<file path="src/rtl/mac_kbd_responder.sv">
// Keyboard side of the Mac Plus M0110 serial protocol: clocks in VIA commands, answers from a key FIFO.
// Optional: define MACKBD_INQ_TIMEOUT_EN to make Inquiry give up with a NULL (0x7B) after INQ_TIMEOUT ticks.
module mac_kbd_responder #(
  parameter int          CLK_HALF    = 1300,
  parameter int          INQ_TIMEOUT = 2000000,
  parameter logic [7:0]  MODEL_BYTE  = 8'h0B,
  parameter int          FIFO_DEPTH  = 4
) (
  input  logic       clk32,
  input  logic       _systemReset,
  input  logic       clk8_en_p,
  input  logic       mac_dat,
  output logic       kbd_clk,
  output logic       kbd_dat,
  input  logic [7:0] key_data,
  input  logic       key_strobe,
  output logic [7:0] cmd_data,
  output logic       cmd_strobe,
  output logic       busy,
  output logic       overflow
);

  localparam int TICK_MAX = (CLK_HALF > INQ_TIMEOUT) ? CLK_HALF : INQ_TIMEOUT;
  localparam int TICK_W   = $clog2(TICK_MAX + 1);
  localparam int PTR_W    = $clog2(FIFO_DEPTH);
  localparam int CNT_W    = $clog2(FIFO_DEPTH + 1);

  localparam logic [7:0] CMD_INQUIRY = 8'h10;
  localparam logic [7:0] CMD_INSTANT = 8'h14;
  localparam logic [7:0] CMD_MODEL   = 8'h16;
  localparam logic [7:0] CMD_TEST    = 8'h36;
  localparam logic [7:0] REPLY_NULL  = 8'h7B;
  localparam logic [7:0] REPLY_TEST  = 8'h7D;

  typedef enum logic [2:0] {
    IDLE, RX_LO, RX_HI, DECODE, WAIT_KEY, WAIT_REL, TX_LO, TX_HI
  } state_t;

  state_t            state;
  logic [TICK_W-1:0] tickCnt;
  logic [2:0]        bitCnt;
  logic [7:0]        shReg;
  logic [7:0]        txReg;
  logic              halfDone;

  logic [7:0]        fifoMem [FIFO_DEPTH];
  logic [PTR_W-1:0]  wrPtr;
  logic [PTR_W-1:0]  rdPtr;
  logic [CNT_W-1:0]  fifoCount;
  logic              fifoFull;
  logic              fifoNonEmpty;
  logic              fifoPop;
  logic              pushOk;
  logic [7:0]        fifoHead;

  assign halfDone     = (tickCnt == TICK_W'(CLK_HALF - 1));
  assign fifoFull     = (fifoCount == CNT_W'(FIFO_DEPTH));
  assign fifoNonEmpty = (fifoCount != '0);
  assign fifoHead     = fifoMem[rdPtr];
  // A pop frees a slot in the same cycle, so a push into a full FIFO is still taken then.
  assign pushOk       = key_strobe && (!fifoFull || fifoPop);

  // The FSM only pops on a tick where it is about to latch fifoHead into txReg.
  always_comb begin
    fifoPop = 1'b0;
    if (clk8_en_p && fifoNonEmpty) begin
      if (state == DECODE && (shReg == CMD_INQUIRY || shReg == CMD_INSTANT))
        fifoPop = 1'b1;
      if (state == WAIT_KEY)
        fifoPop = 1'b1;
    end
  end

  always_ff @(posedge clk32) begin
    if (pushOk)
      fifoMem[wrPtr] <= key_data;
  end

  always_ff @(posedge clk32 or negedge _systemReset) begin
    if (!_systemReset) begin
      wrPtr     <= '0;
      rdPtr     <= '0;
      fifoCount <= '0;
      overflow  <= 1'b0;
    end else begin
      if (pushOk)
        wrPtr <= wrPtr + 1'b1;
      if (fifoPop)
        rdPtr <= rdPtr + 1'b1;
      if (key_strobe && !pushOk)
        overflow <= 1'b1;
      case ({pushOk, fifoPop})
        2'b10:   fifoCount <= fifoCount + 1'b1;
        2'b01:   fifoCount <= fifoCount - 1'b1;
        default: fifoCount <= fifoCount;
      endcase
    end
  end

  always_ff @(posedge clk32 or negedge _systemReset) begin
    if (!_systemReset) begin
      state      <= IDLE;
      tickCnt    <= '0;
      bitCnt     <= '0;
      shReg      <= '0;
      txReg      <= '0;
      kbd_clk    <= 1'b1;
      kbd_dat    <= 1'b1;
      cmd_data   <= '0;
      cmd_strobe <= 1'b0;
      busy       <= 1'b0;
    end else begin
      cmd_strobe <= 1'b0;
      if (clk8_en_p) begin
        case (state)
          IDLE: begin
            if (!mac_dat) begin
              state   <= RX_LO;
              kbd_clk <= 1'b0;
              bitCnt  <= '0;
              tickCnt <= '0;
              busy    <= 1'b1;
            end
          end
          RX_LO: begin
            if (halfDone) begin
              state   <= RX_HI;
              kbd_clk <= 1'b1;
              shReg   <= {shReg[6:0], mac_dat};
              tickCnt <= '0;
            end else begin
              tickCnt <= tickCnt + 1'b1;
            end
          end
          RX_HI: begin
            if (halfDone) begin
              tickCnt <= '0;
              if (bitCnt == 3'd7) begin
                state <= DECODE;
              end else begin
                bitCnt  <= bitCnt + 1'b1;
                kbd_clk <= 1'b0;
                state   <= RX_LO;
              end
            end else begin
              tickCnt <= tickCnt + 1'b1;
            end
          end
          DECODE: begin
            cmd_data   <= shReg;
            cmd_strobe <= 1'b1;
            tickCnt    <= '0;
            state      <= WAIT_REL;
            case (shReg)
              CMD_INQUIRY: begin
                if (fifoNonEmpty) txReg <= fifoHead;
                else              state <= WAIT_KEY;
              end
              CMD_INSTANT: txReg <= fifoNonEmpty ? fifoHead : REPLY_NULL;
              CMD_MODEL:   txReg <= MODEL_BYTE;
              CMD_TEST:    txReg <= REPLY_TEST;
              default:     txReg <= REPLY_NULL;
            endcase
          end
          WAIT_KEY: begin
            // A key landing on the timeout tick is still delivered.
            if (fifoNonEmpty) begin
              txReg <= fifoHead;
              state <= WAIT_REL;
            end
`ifdef MACKBD_INQ_TIMEOUT_EN
            else if (tickCnt == TICK_W'(INQ_TIMEOUT - 1)) begin
              txReg <= REPLY_NULL;
              state <= WAIT_REL;
            end else begin
              tickCnt <= tickCnt + 1'b1;
            end
`endif
          end
          WAIT_REL: begin
            if (mac_dat) begin
              state   <= TX_LO;
              kbd_clk <= 1'b0;
              kbd_dat <= txReg[7];
              txReg   <= {txReg[6:0], 1'b0};
              bitCnt  <= '0;
              tickCnt <= '0;
            end
          end
          TX_LO: begin
            if (halfDone) begin
              state   <= TX_HI;
              kbd_clk <= 1'b1;
              tickCnt <= '0;
            end else begin
              tickCnt <= tickCnt + 1'b1;
            end
          end
          TX_HI: begin
            if (halfDone) begin
              tickCnt <= '0;
              if (bitCnt == 3'd7) begin
                kbd_dat <= 1'b1;
                busy    <= 1'b0;
                state   <= IDLE;
              end else begin
                bitCnt  <= bitCnt + 1'b1;
                kbd_clk <= 1'b0;
                kbd_dat <= txReg[7];
                txReg   <= {txReg[6:0], 1'b0};
                state   <= TX_LO;
              end
            end else begin
              tickCnt <= tickCnt + 1'b1;
            end
          end
          default: state <= IDLE;
        endcase
      end
    end
  end

endmodule
</file>
<file path="config.mk">
export PLATFORM = asap7
export DESIGN_NAME = mac_kbd_responder
export DESIGN_NICKNAME = d
export VERILOG_FILES = /design/src/rtl/mac_kbd_responder.sv
export SDC_FILE = /design/constraint.sdc
export NUM_CORES = 1
export LEC_CHECK = 0
export BUFFER_PORTS_ARGS = -buffer_cell BUFx2_ASAP7_75t_R
export CORE_MARGIN = 2.5
export CORE_UTILIZATION = 30
export CORNER = BC
export CTS_CLUSTER_DIAMETER = 30
export CTS_CLUSTER_SIZE = 14
export DETAILED_ROUTE_END_ITERATION = 10
export REMOVE_ABC_BUFFERS = 1
export SETUP_SLACK_MARGIN = 30.0
export SLEW_MARGIN = 40
export SYNTH_ARGS = -nofsm -noshare
export SYNTH_HDL_FRONTEND = slang
export SYNTH_SLANG_ARGS = --single-unit
</file>
<file path="constraint.sdc">
# times in ps, capacitances in fF
create_clock -name clk32 -period 470 [get_ports clk32]
set_clock_uncertainty 10 [all_clocks]
set_input_delay 47 -clock clk32 [delete_from_list [all_inputs] [get_ports clk32]]
set_output_delay 47 -clock clk32 [all_outputs]
set_load 5 [all_outputs]
</file>
<file path="asap7_excerpts/config.mk">
# Some lines of asap7/config.mk
# The design's config.mk overrides what is set with ?=.
export DONT_USE_CELLS          = *x1p*_ASAP7* *xp*_ASAP7*
export DONT_USE_CELLS          += SDF* ICG*
export IO_PLACER_H             ?= M4
export IO_PLACER_V             ?= M5
export PLACE_DENSITY ?= 0.60
export MIN_ROUTING_LAYER       ?= M2
export MIN_CLK_ROUTING_LAYER   ?= M4
export MAX_ROUTING_LAYER       ?= M7
</file>
<file path="asap7_excerpts/tech.lef">
# Some lines of asap7/lef/asap7_tech_1x_201209.lef
LAYER M2
  TYPE ROUTING ;
  DIRECTION HORIZONTAL ;
  WIDTH 0.018 ;
  PITCH 0.045 0.036 ;
END M2
LAYER M3
  TYPE ROUTING ;
  DIRECTION VERTICAL ;
  PITCH 0.036 ;
  WIDTH 0.018 ;
END M3
LAYER M4
  TYPE ROUTING ;
  DIRECTION HORIZONTAL ;
  PITCH 0.048 ;
  WIDTH 0.024 ;
END M4
LAYER M5
  TYPE ROUTING ;
  DIRECTION VERTICAL ;
  PITCH 0.048 ;
  WIDTH 0.024 ;
END M5
LAYER M6
  TYPE ROUTING ;
  DIRECTION HORIZONTAL ;
  PITCH 0.064 ;
  WIDTH 0.032 ;
END M6
LAYER M7
  TYPE ROUTING ;
  DIRECTION VERTICAL ;
  PITCH 0.064 ;
  WIDTH 0.032 ;
  TYPE ROUTING ;
  DIRECTION VERTICAL ;
END M7
# Some lines of asap7/lef/asap7sc7p5t_28_R_1x_220121a.lef
SITE asap7sc7p5t
  CLASS CORE ;
  SIZE 0.054 BY 0.270 ;
END asap7sc7p5t
</file>
<file path="asap7_excerpts/setRC.tcl">
# Some lines of asap7/setRC.tcl
# Resistance in kohm and capacitance in fF, per um of wire. Final timing uses extracted values instead.
set_layer_rc -layer M2 -resistance 4.62311E-02 -capacitance 1.84542E-01
set_layer_rc -layer M3 -resistance 3.63251E-02 -capacitance 1.53955E-01
set_layer_rc -layer M4 -resistance 2.03083E-02 -capacitance 1.89434E-01
set_layer_rc -layer M5 -resistance 1.93005E-02 -capacitance 1.71593E-01
set_layer_rc -layer M6 -resistance 1.18619E-02 -capacitance 1.76146E-01
set_layer_rc -layer M7 -resistance 1.25311E-02 -capacitance 1.47030E-01
set_wire_rc -signal -resistance 3.23151E-02 -capacitance 1.73323E-01
set_wire_rc -clock -resistance 5.13971E-02 -capacitance 1.44549E-01
</file>
<file path="asap7_excerpts/cells.lib">
/* Excerpt of the cell library that the flow read, with its values unchanged. It holds, for a
   selection of cell families, the type with the most total area after synthesis. Some cells of the
   worst setup path after layout are included. Delay tables are given for some arcs of that path,
   cut to the rows and columns near its slews and loads. Units and nominal conditions, the same in
   each file, are given once. Other cells, attributes and tables are omitted. */
/* asap7/lib/NLDM/asap7sc7p5t_AO_RVT_FF_nldm_211120.lib.gz */
library (asap7sc7p5t_AO_RVT_FF_nldm_211120) {
  delay_model : table_lookup;
  capacitive_load_unit (1,ff);
  leakage_power_unit : "1pW";
  time_unit : "1ps";
  voltage_unit : "1V";
  nom_temperature : 0;
  nom_voltage : 0.77;
  operating_conditions (PVT_0P77V_0C) {
    process : 1;
    temperature : 0;
    voltage : 0.77;
  }
  lu_table_template (delay_template_7x7_x1) {
    variable_1 : input_net_transition;
    variable_2 : total_output_net_capacitance;
  }
  cell (AO21x1_ASAP7_75t_R) {
    area : 0.08748;
    leakage_power () {
      value : 82.0151;
    }
    pin (Y) {
      direction : output;
      function : "(A1 * A2) + (B)";
      max_capacitance : 46.08;
    }
    pin (A1) {
      direction : input;
      capacitance : 0.620008;
    }
    pin (A2) {
      direction : input;
      capacitance : 0.634173;
    }
    pin (B) {
      direction : input;
      capacitance : 0.634463;
    }
  }
  cell (AO21x2_ASAP7_75t_R) {
    area : 0.10206;
    pin (Y) {
      direction : output;
      function : "(A1 * A2) + (B)";
      max_capacitance : 92.16;
      timing () {
        related_pin : "A2";
        timing_sense : positive_unate;
        timing_type : combinational;
        cell_fall (delay_template_7x7_x1) {
          index_1 ("20, 40");
          index_2 ("5.76, 11.52, 23.04");
          values ( \
            "27.6445, 34.8209, 48.4105", \
            "32.6052, 39.9467, 53.5583" \
          );
        }
      }
    }
    pin (A1) {
      direction : input;
      capacitance : 0.619635;
    }
    pin (A2) {
      direction : input;
      capacitance : 0.635558;
    }
    pin (B) {
      direction : input;
      capacitance : 0.635811;
    }
  }
}
/* asap7/lib/NLDM/asap7sc7p5t_INVBUF_RVT_FF_nldm_220122.lib.gz */
library (asap7sc7p5t_INVBUF_RVT_FF_nldm_211120) {
  lu_table_template (delay_template_7x7_x1) {
    variable_1 : input_net_transition;
    variable_2 : total_output_net_capacitance;
  }
  cell (INVx1_ASAP7_75t_R) {
    area : 0.04374;
    leakage_power () {
      value : 32.6162;
    }
    pin (Y) {
      direction : output;
      function : "!A";
      max_capacitance : 46.08;
      timing () {
        related_pin : "A";
        timing_sense : negative_unate;
        timing_type : combinational;
        cell_fall (delay_template_7x7_x1) {
          index_1 ("80, 160");
          index_2 ("2.88, 5.76");
          values ( \
            "24.021, 35.6269", \
            "30.6629, 45.8437" \
          );
        }
      }
    }
    pin (A) {
      direction : input;
      capacitance : 0.683716;
    }
  }
}
/* asap7/lib/NLDM/asap7sc7p5t_SIMPLE_RVT_FF_nldm_211120.lib.gz */
library (asap7sc7p5t_SIMPLE_RVT_FF_nldm_250407) {
  lu_table_template (delay_template_7x7) {
    variable_1 : input_net_transition;
    variable_2 : total_output_net_capacitance;
  }
  cell (AND3x1_ASAP7_75t_R) {
    area : 0.08748;
    cell_leakage_power : 64.4823;
    leakage_power () {
      value : 64.4823;
    }
    pin (Y) {
      direction : output;
      function : "(A * B * C)";
      max_capacitance : 46.08;
      timing () {
        related_pin : "A";
        timing_sense : positive_unate;
        timing_type : combinational;
        cell_fall (delay_template_7x7) {
          index_1 ("20, 40, 80");
          index_2 ("0.72, 1.44, 2.88, 5.76");
          values ( \
            "14.2767, 16.2625, 19.8274, 26.5819", \
            "17.5378, 19.602, 23.245, 30.0465", \
            "21.8646, 24.0818, 27.8221, 34.6348" \
          );
        }
      }
    }
    pin (A) {
      direction : input;
      capacitance : 0.653322;
    }
    pin (B) {
      direction : input;
      capacitance : 0.612447;
    }
    pin (C) {
      direction : input;
      capacitance : 0.645417;
    }
  }
  cell (NAND2x1_ASAP7_75t_R) {
    area : 0.08748;
    cell_leakage_power : 73.0228;
    leakage_power () {
      value : 73.0228;
    }
    pin (Y) {
      direction : output;
      function : "(!A) + (!B)";
      max_capacitance : 46.08;
    }
    pin (A) {
      direction : input;
      capacitance : 1.07898;
    }
    pin (B) {
      direction : input;
      capacitance : 1.08055;
    }
  }
  cell (NAND3x2_ASAP7_75t_R) {
    area : 0.2916;
    pin (Y) {
      direction : output;
      function : "(!A) + (!B) + (!C)";
      max_capacitance : 92.16;
      timing () {
        related_pin : "C";
        timing_sense : negative_unate;
        timing_type : combinational;
        cell_rise (delay_template_7x7) {
          index_1 ("40, 80");
          index_2 ("23.04, 46.08, 92.16");
          values ( \
            "52.8142, 83.7323, 145.382", \
            "66.9229, 97.8938, 159.523" \
          );
        }
      }
    }
    pin (A) {
      direction : input;
      capacitance : 2.8911;
    }
    pin (B) {
      direction : input;
      capacitance : 2.82094;
    }
    pin (C) {
      direction : input;
      capacitance : 2.6173;
    }
  }
  cell (XNOR2x2_ASAP7_75t_R) {
    area : 0.16038;
    pin (Y) {
      direction : output;
      function : "(A * B) + (!A * !B)";
      max_capacitance : 92.16;
      timing () {
        related_pin : "B";
        timing_sense : non_unate;
        timing_type : combinational;
        cell_rise (delay_template_7x7) {
          index_1 ("80, 160");
          index_2 ("1.44, 2.88");
          values ( \
            "33.1852, 35.4639", \
            "40.6356, 42.9341" \
          );
        }
      }
    }
    pin (A) {
      direction : input;
      capacitance : 1.08224;
    }
    pin (B) {
      direction : input;
      capacitance : 1.01434;
    }
  }
}
/* asap7/lib/NLDM/asap7sc7p5t_SEQ_RVT_FF_nldm_220123.lib */
library (asap7sc7p5t_SEQ_RVT_FF_nldm_220123) {
  lu_table_template (delay_template_7x7) {
    variable_1 : input_net_transition;
    variable_2 : total_output_net_capacitance;
  }
  cell (DFFASRHQNx1_ASAP7_75t_R) {
    area : 0.37908;
    leakage_power () {
      value : 190.671;
    }
    pin (QN) {
      direction : output;
      function : "IQN";
      max_capacitance : 46.08;
      timing () {
        related_pin : "CLK";
        timing_sense : non_unate;
        timing_type : rising_edge;
        cell_rise (delay_template_7x7) {
          index_1 ("20, 40");
          index_2 ("11.52, 23.04");
          values ( \
            "76.7139, 107.432", \
            "80.6348, 111.372" \
          );
        }
      }
    }
    pin (CLK) {
      direction : input;
      capacitance : 0.503152;
    }
    pin (D) {
      direction : input;
      capacitance : 0.623429;
    }
    pin (RESETN) {
      direction : input;
      capacitance : 0.802909;
    }
    pin (SETN) {
      direction : input;
      capacitance : 1.16446;
    }
    ff (IQN,IQNN) {
      clear : "!SETN";
      clocked_on : "CLK";
      next_state : "!D";
      preset : "!RESETN";
    }
  }
}
</file>
# The excerpt's cells in the synthesized netlist
[synth_cells_by_type]
columns = ["cell", "count", "total_area_um2"]
rows = [
  ["DFFASRHQNx1", 63, 23.882],
  ["NAND2x1", 60, 5.249],
  ["INVx1", 70, 3.062],
  ["AO21x1", 34, 2.974],
  ["AND3x1", 33, 2.887],
  ["XNOR2x2", 10, 1.604],
  ["NAND3x2", 1, 0.292],
  ["AO21x2", 2, 0.204],
  ["other types (29)", 294, 37.573],
  ["all cells", 567, 77.726],
]

# Slew, load and delay along the final worst setup path
# With extracted wires. A load is pins plus wire; the timer also models wire resistance, so a delay can differ from the table's value at that load.
[layout_launch]
path_type = "flip-flop to flip-flop"
launch_clk_at_ps = 49.5
[layout_arcs]
columns = ["cell", "arc", "edges", "wire_delay_in_ps", "input_transition_ps", "load_fF", "cell_delay_ps"]
rows = [
  ["DFFASRHQNx1", "CLK->QN", "rise->rise", 0.0, 21.9, 13.89, 82.7],
  ["INVx1", "A->Y", "rise->fall", 1.1, 93.6, 4.31, 31.0],
  ["AND3x1", "A->Y", "fall->fall", 0.3, 43.0, 2.09, 21.5],
  ["AO21x2", "B->Y", "fall->fall", 0.2, 14.6, 5.83, 26.3],
  ["AO21x2", "A2->Y", "fall->fall", 1.4, 20.4, 19.84, 42.8],
  ["NAND3x2", "C->Y", "fall->rise", 4.5, 58.5, 23.75, 58.9],
  ["XNOR2x2", "B->Y", "rise->rise", 4.1, 91.8, 0.72, 33.1],
]
[layout_path_end]
arrival_ps = 357.4
required_time_ps = 497.4
setup_slack_ps = 140.0

==> run_results.csv <==
group,metric,value,unit
run_status,status,"finished, final reports clean",
route,vias,5185,
cts,cts_resized,0,
pwr,powerDensity,12680,mW/mm^2
sta,finalHoldViolCount,0,
yosys,synth_seq_cells,95,
pwr,clockPowerShare,25.2,%
worst_setup_path,cp_top_family,"flip-flops",
yosys,yosysWarningCount,1,
worst_setup_path,crit_cells,6,
yosys,ys.flop_type,"DFFASRHQNx1",
sta,slew_headroom,51.85,%
route,routed_via_density,6.813,
sta,whs,1.467,ps
route,routed_wl,1.477,mm
worst_setup_path,cp_slowest_cell,"DFFASRHQNx1",
cts,cts_tree,"built",
worst_setup_path,cpPeakStageDelay,83,ps
route,wl_per_cell,1.941,um
pwr,power,1.102,mW
yosys,synth.area.top_cells,"DFFASRHQNx1, DFFHQNx1, NAND2x1",
worst_setup_path,worstSetupPathType,"reg2reg",
worst_setup_path,arrival,357,ps
route,drt_iter0_drc,153,
cts,path_clk_slew,22,ps
global_routing,globalRoutem3Util,7.762,%
cts,cts.sinks,95,
worst_setup_path,ff2ff_path_depth,6,
flow_run,drv_cap,0,
route,ant_nets,0,
worst_setup_path,crit_top_cell,"AO21x2",
floorplanning,ios,26,
pwr,internal_power,0.7334,mW
worst_setup_path,end_kind,"flip-flop",
yosys,async_flop_share,66.32,%
pwr,pwr-share-seq,44.7,%
placement,port_buffers,25,
placement,dpl.cell_count,743,
global_routing,grt_pass1_vias,4751,
floorplanning,die_h,21.10,um
yosys,ys_seq_area_share,42.73,%
worst_setup_path,critPathBufInv,1,
route,dr.pass1.iters,4,
sta,layout_min_cycle_time,330.0,ps
yosys,synth_top_cell_by_area,"DFFASRHQNx1",
worst_setup_path,cp_cell_sequence,"INVx1 -> AND3x1 -> AO21x2 -> AO21x2 -> NAND3x2 -> XNOR2x2",
cts,cts-root-buf,"BUFx4",
global_routing,use_m2,9.650,%
placement,gp_congestion,0.5384,
floorplanning,core_area,251.2,sq um
placement,dp_hpwl,1.083,mm
cts,cts_buffers,9,
cts,clk_latency,51,ps
route,drcViolationCount,0,
layout,nNetsFinal,653,
cts,clockBufferDepth,2,
floorplanning,std_cell_rows,58,
layout,area_growth,11.72,%
pwr,peakVddDrop,3.611,mV
global_routing,overflow,0,
layout,n_antenna_cell,0,
yosys,synth.most_common_cell,"INVx1",
sta,period_share,70.22,%
yosys,synth_cells,567,
worst_setup_path,worstPathMaxFanout,22,
global_routing,grt_use_total,4.026,%
floorplanning,die_area,445.0,sq um
global_routing,grt_max_degree,42,
layout,drive_gt1_share,21.86,%
global_routing,grt_pass1_wl,2.427,mm
min_path,hold_path_class,"in2async",
global_routing,top_usage_layer,"M2",
sta,worst_pin_slew,154.1,ps
global_routing,m4_usage,1.128,%
sta,setup_viol,0,
sta,setup_tns,0,ps
yosys,synth_top_cell_area_share,30.73,%
pwr,p_switching,0.3681,mW
floorplanning,die_w,21.10,um
yosys,netlist_area,77.73,sq um
yosys,post_synth.cell_area_avg,0.1371,sq um
sta,drv_slew,0,
yosys,synth_cell_type_count,37,
worst_setup_path,crit_path_start_kind,"flip-flop",
sta,fmax,3030,MHz
sta,rsz0062_at_grt,"no",
pwr,cellLeakagePower,49.30,nW
pwr,pwr-share-comb,30.1,%
cts,h-tree-depth,3,
worst_setup_path,cp.required,497,ps
layout,finalNonFillerCells,761,
pwr,switching_share,33.41,%
yosys,synthTopCellsByCount,"INVx1, DFFASRHQNx1, NAND2x1",
floorplanning,start_util,30.95,%
==> area by class of cell <==
class,instances,area [sq um]
repair buffers,28,2.304
inverters,70,3.062
flip-flops and latches,95,33.21
clock inverters,2,0.2187
clock buffers,14,2.741
well taps,116,3.383
fillers,1212,164.3
tie cells,63,2.756
multi-input cells,373,39.16
==> flip-flops by register name (all words and copies together), names as in the netlist, 3 cells and up <==
register,cells
shReg,8
state,3
fifoCount,3
txReg,8
tickCnt,21
cmd_data,8
fifoMem,32
bitCnt,3
==> cells by family after synthesis <==
group	after synthesis	synth area share (%)
compound gates	137	20.24
flops	95	42.73
simple gates	220	26.84
buf+inv	98	6.828
other cells	1	0.05627
xor+xnor	16	3.301
==> worst paths after layout <==
kind / from / endpoint / slack [ps]
worst max-delay path: state[2] / wrPtr[1] / 140
worst min-delay path: _systemReset / wrPtr[1] / 1
worst max register to register: state[2] / wrPtr[1] / 140
worst min register to register: fifoMem[3][4] / fifoMem[3][4] / 26
max in group asynchronous: _systemReset / kbd_clk / 379
min in group clk32: key_data[1] / fifoMem[3][1] / 2
==> routing by layer <==
| layer | wire [um] | share of wire, % |
|---|---|---|
| M5 | 27 | 1.8 |
| M6 | 0 | 0 |
| M7 | 0 | 0 |
| M2 | 656 | 44 |
| M4 | 88 | 6.0 |
| M3 | 706 | 48 |
==> per-stage QoR <==
step / utilization, % / setup slack (ps) / cell area, sq um
CTS: 34.42 / 144.8 / 86.44
detailed placement: 33.24 / 149.3 / 83.49
global placement: 33.24 / 151.5 / 83.49
global route: 34.58 / 131.0 / 86.84
floorplan: - / 176.2 / 78.19
finish: 34.58 / 140.0 / 86.84
==> power groups by stage <==
stage | clock network [mW] | logic [mW] | registers [mW]
finish | 0.278 | 0.331 | 0.492
detailed placement | 0 | 0.329 | 0.504
global placement | 0 | 0.328 | 0.504
floorplan | 0 | 0.290 | 0.493
global route | 0.291 | 0.348 | 0.499
CTS | 0.283 | 0.330 | 0.494
==> cells in the final DEF, fill, tap and decap left out, types with 14 or more instances in the layout <==
master and n:
DFFHQNx1 32, BUFx2 27, OR3x1 28, AND4x1 28
OA211x2 24, AND2x2 23, DFFASRHQNx1 63, OA21x2 19
AND3x1 33, OAI21x1 18, INVx1 70, AO21x1 34
NOR2x1 14, OAI22x1 18, NAND2x1 60, TIEHIx1 63
==> timing repair <==
action | CTS | global route
endpoints found under the hold margin | 0 | 15
setup buffers | 0 | 0
endpoints found under the setup margin | 0 | 0
hold buffers | 0 | 1
(Power assumes the default switching activity.)
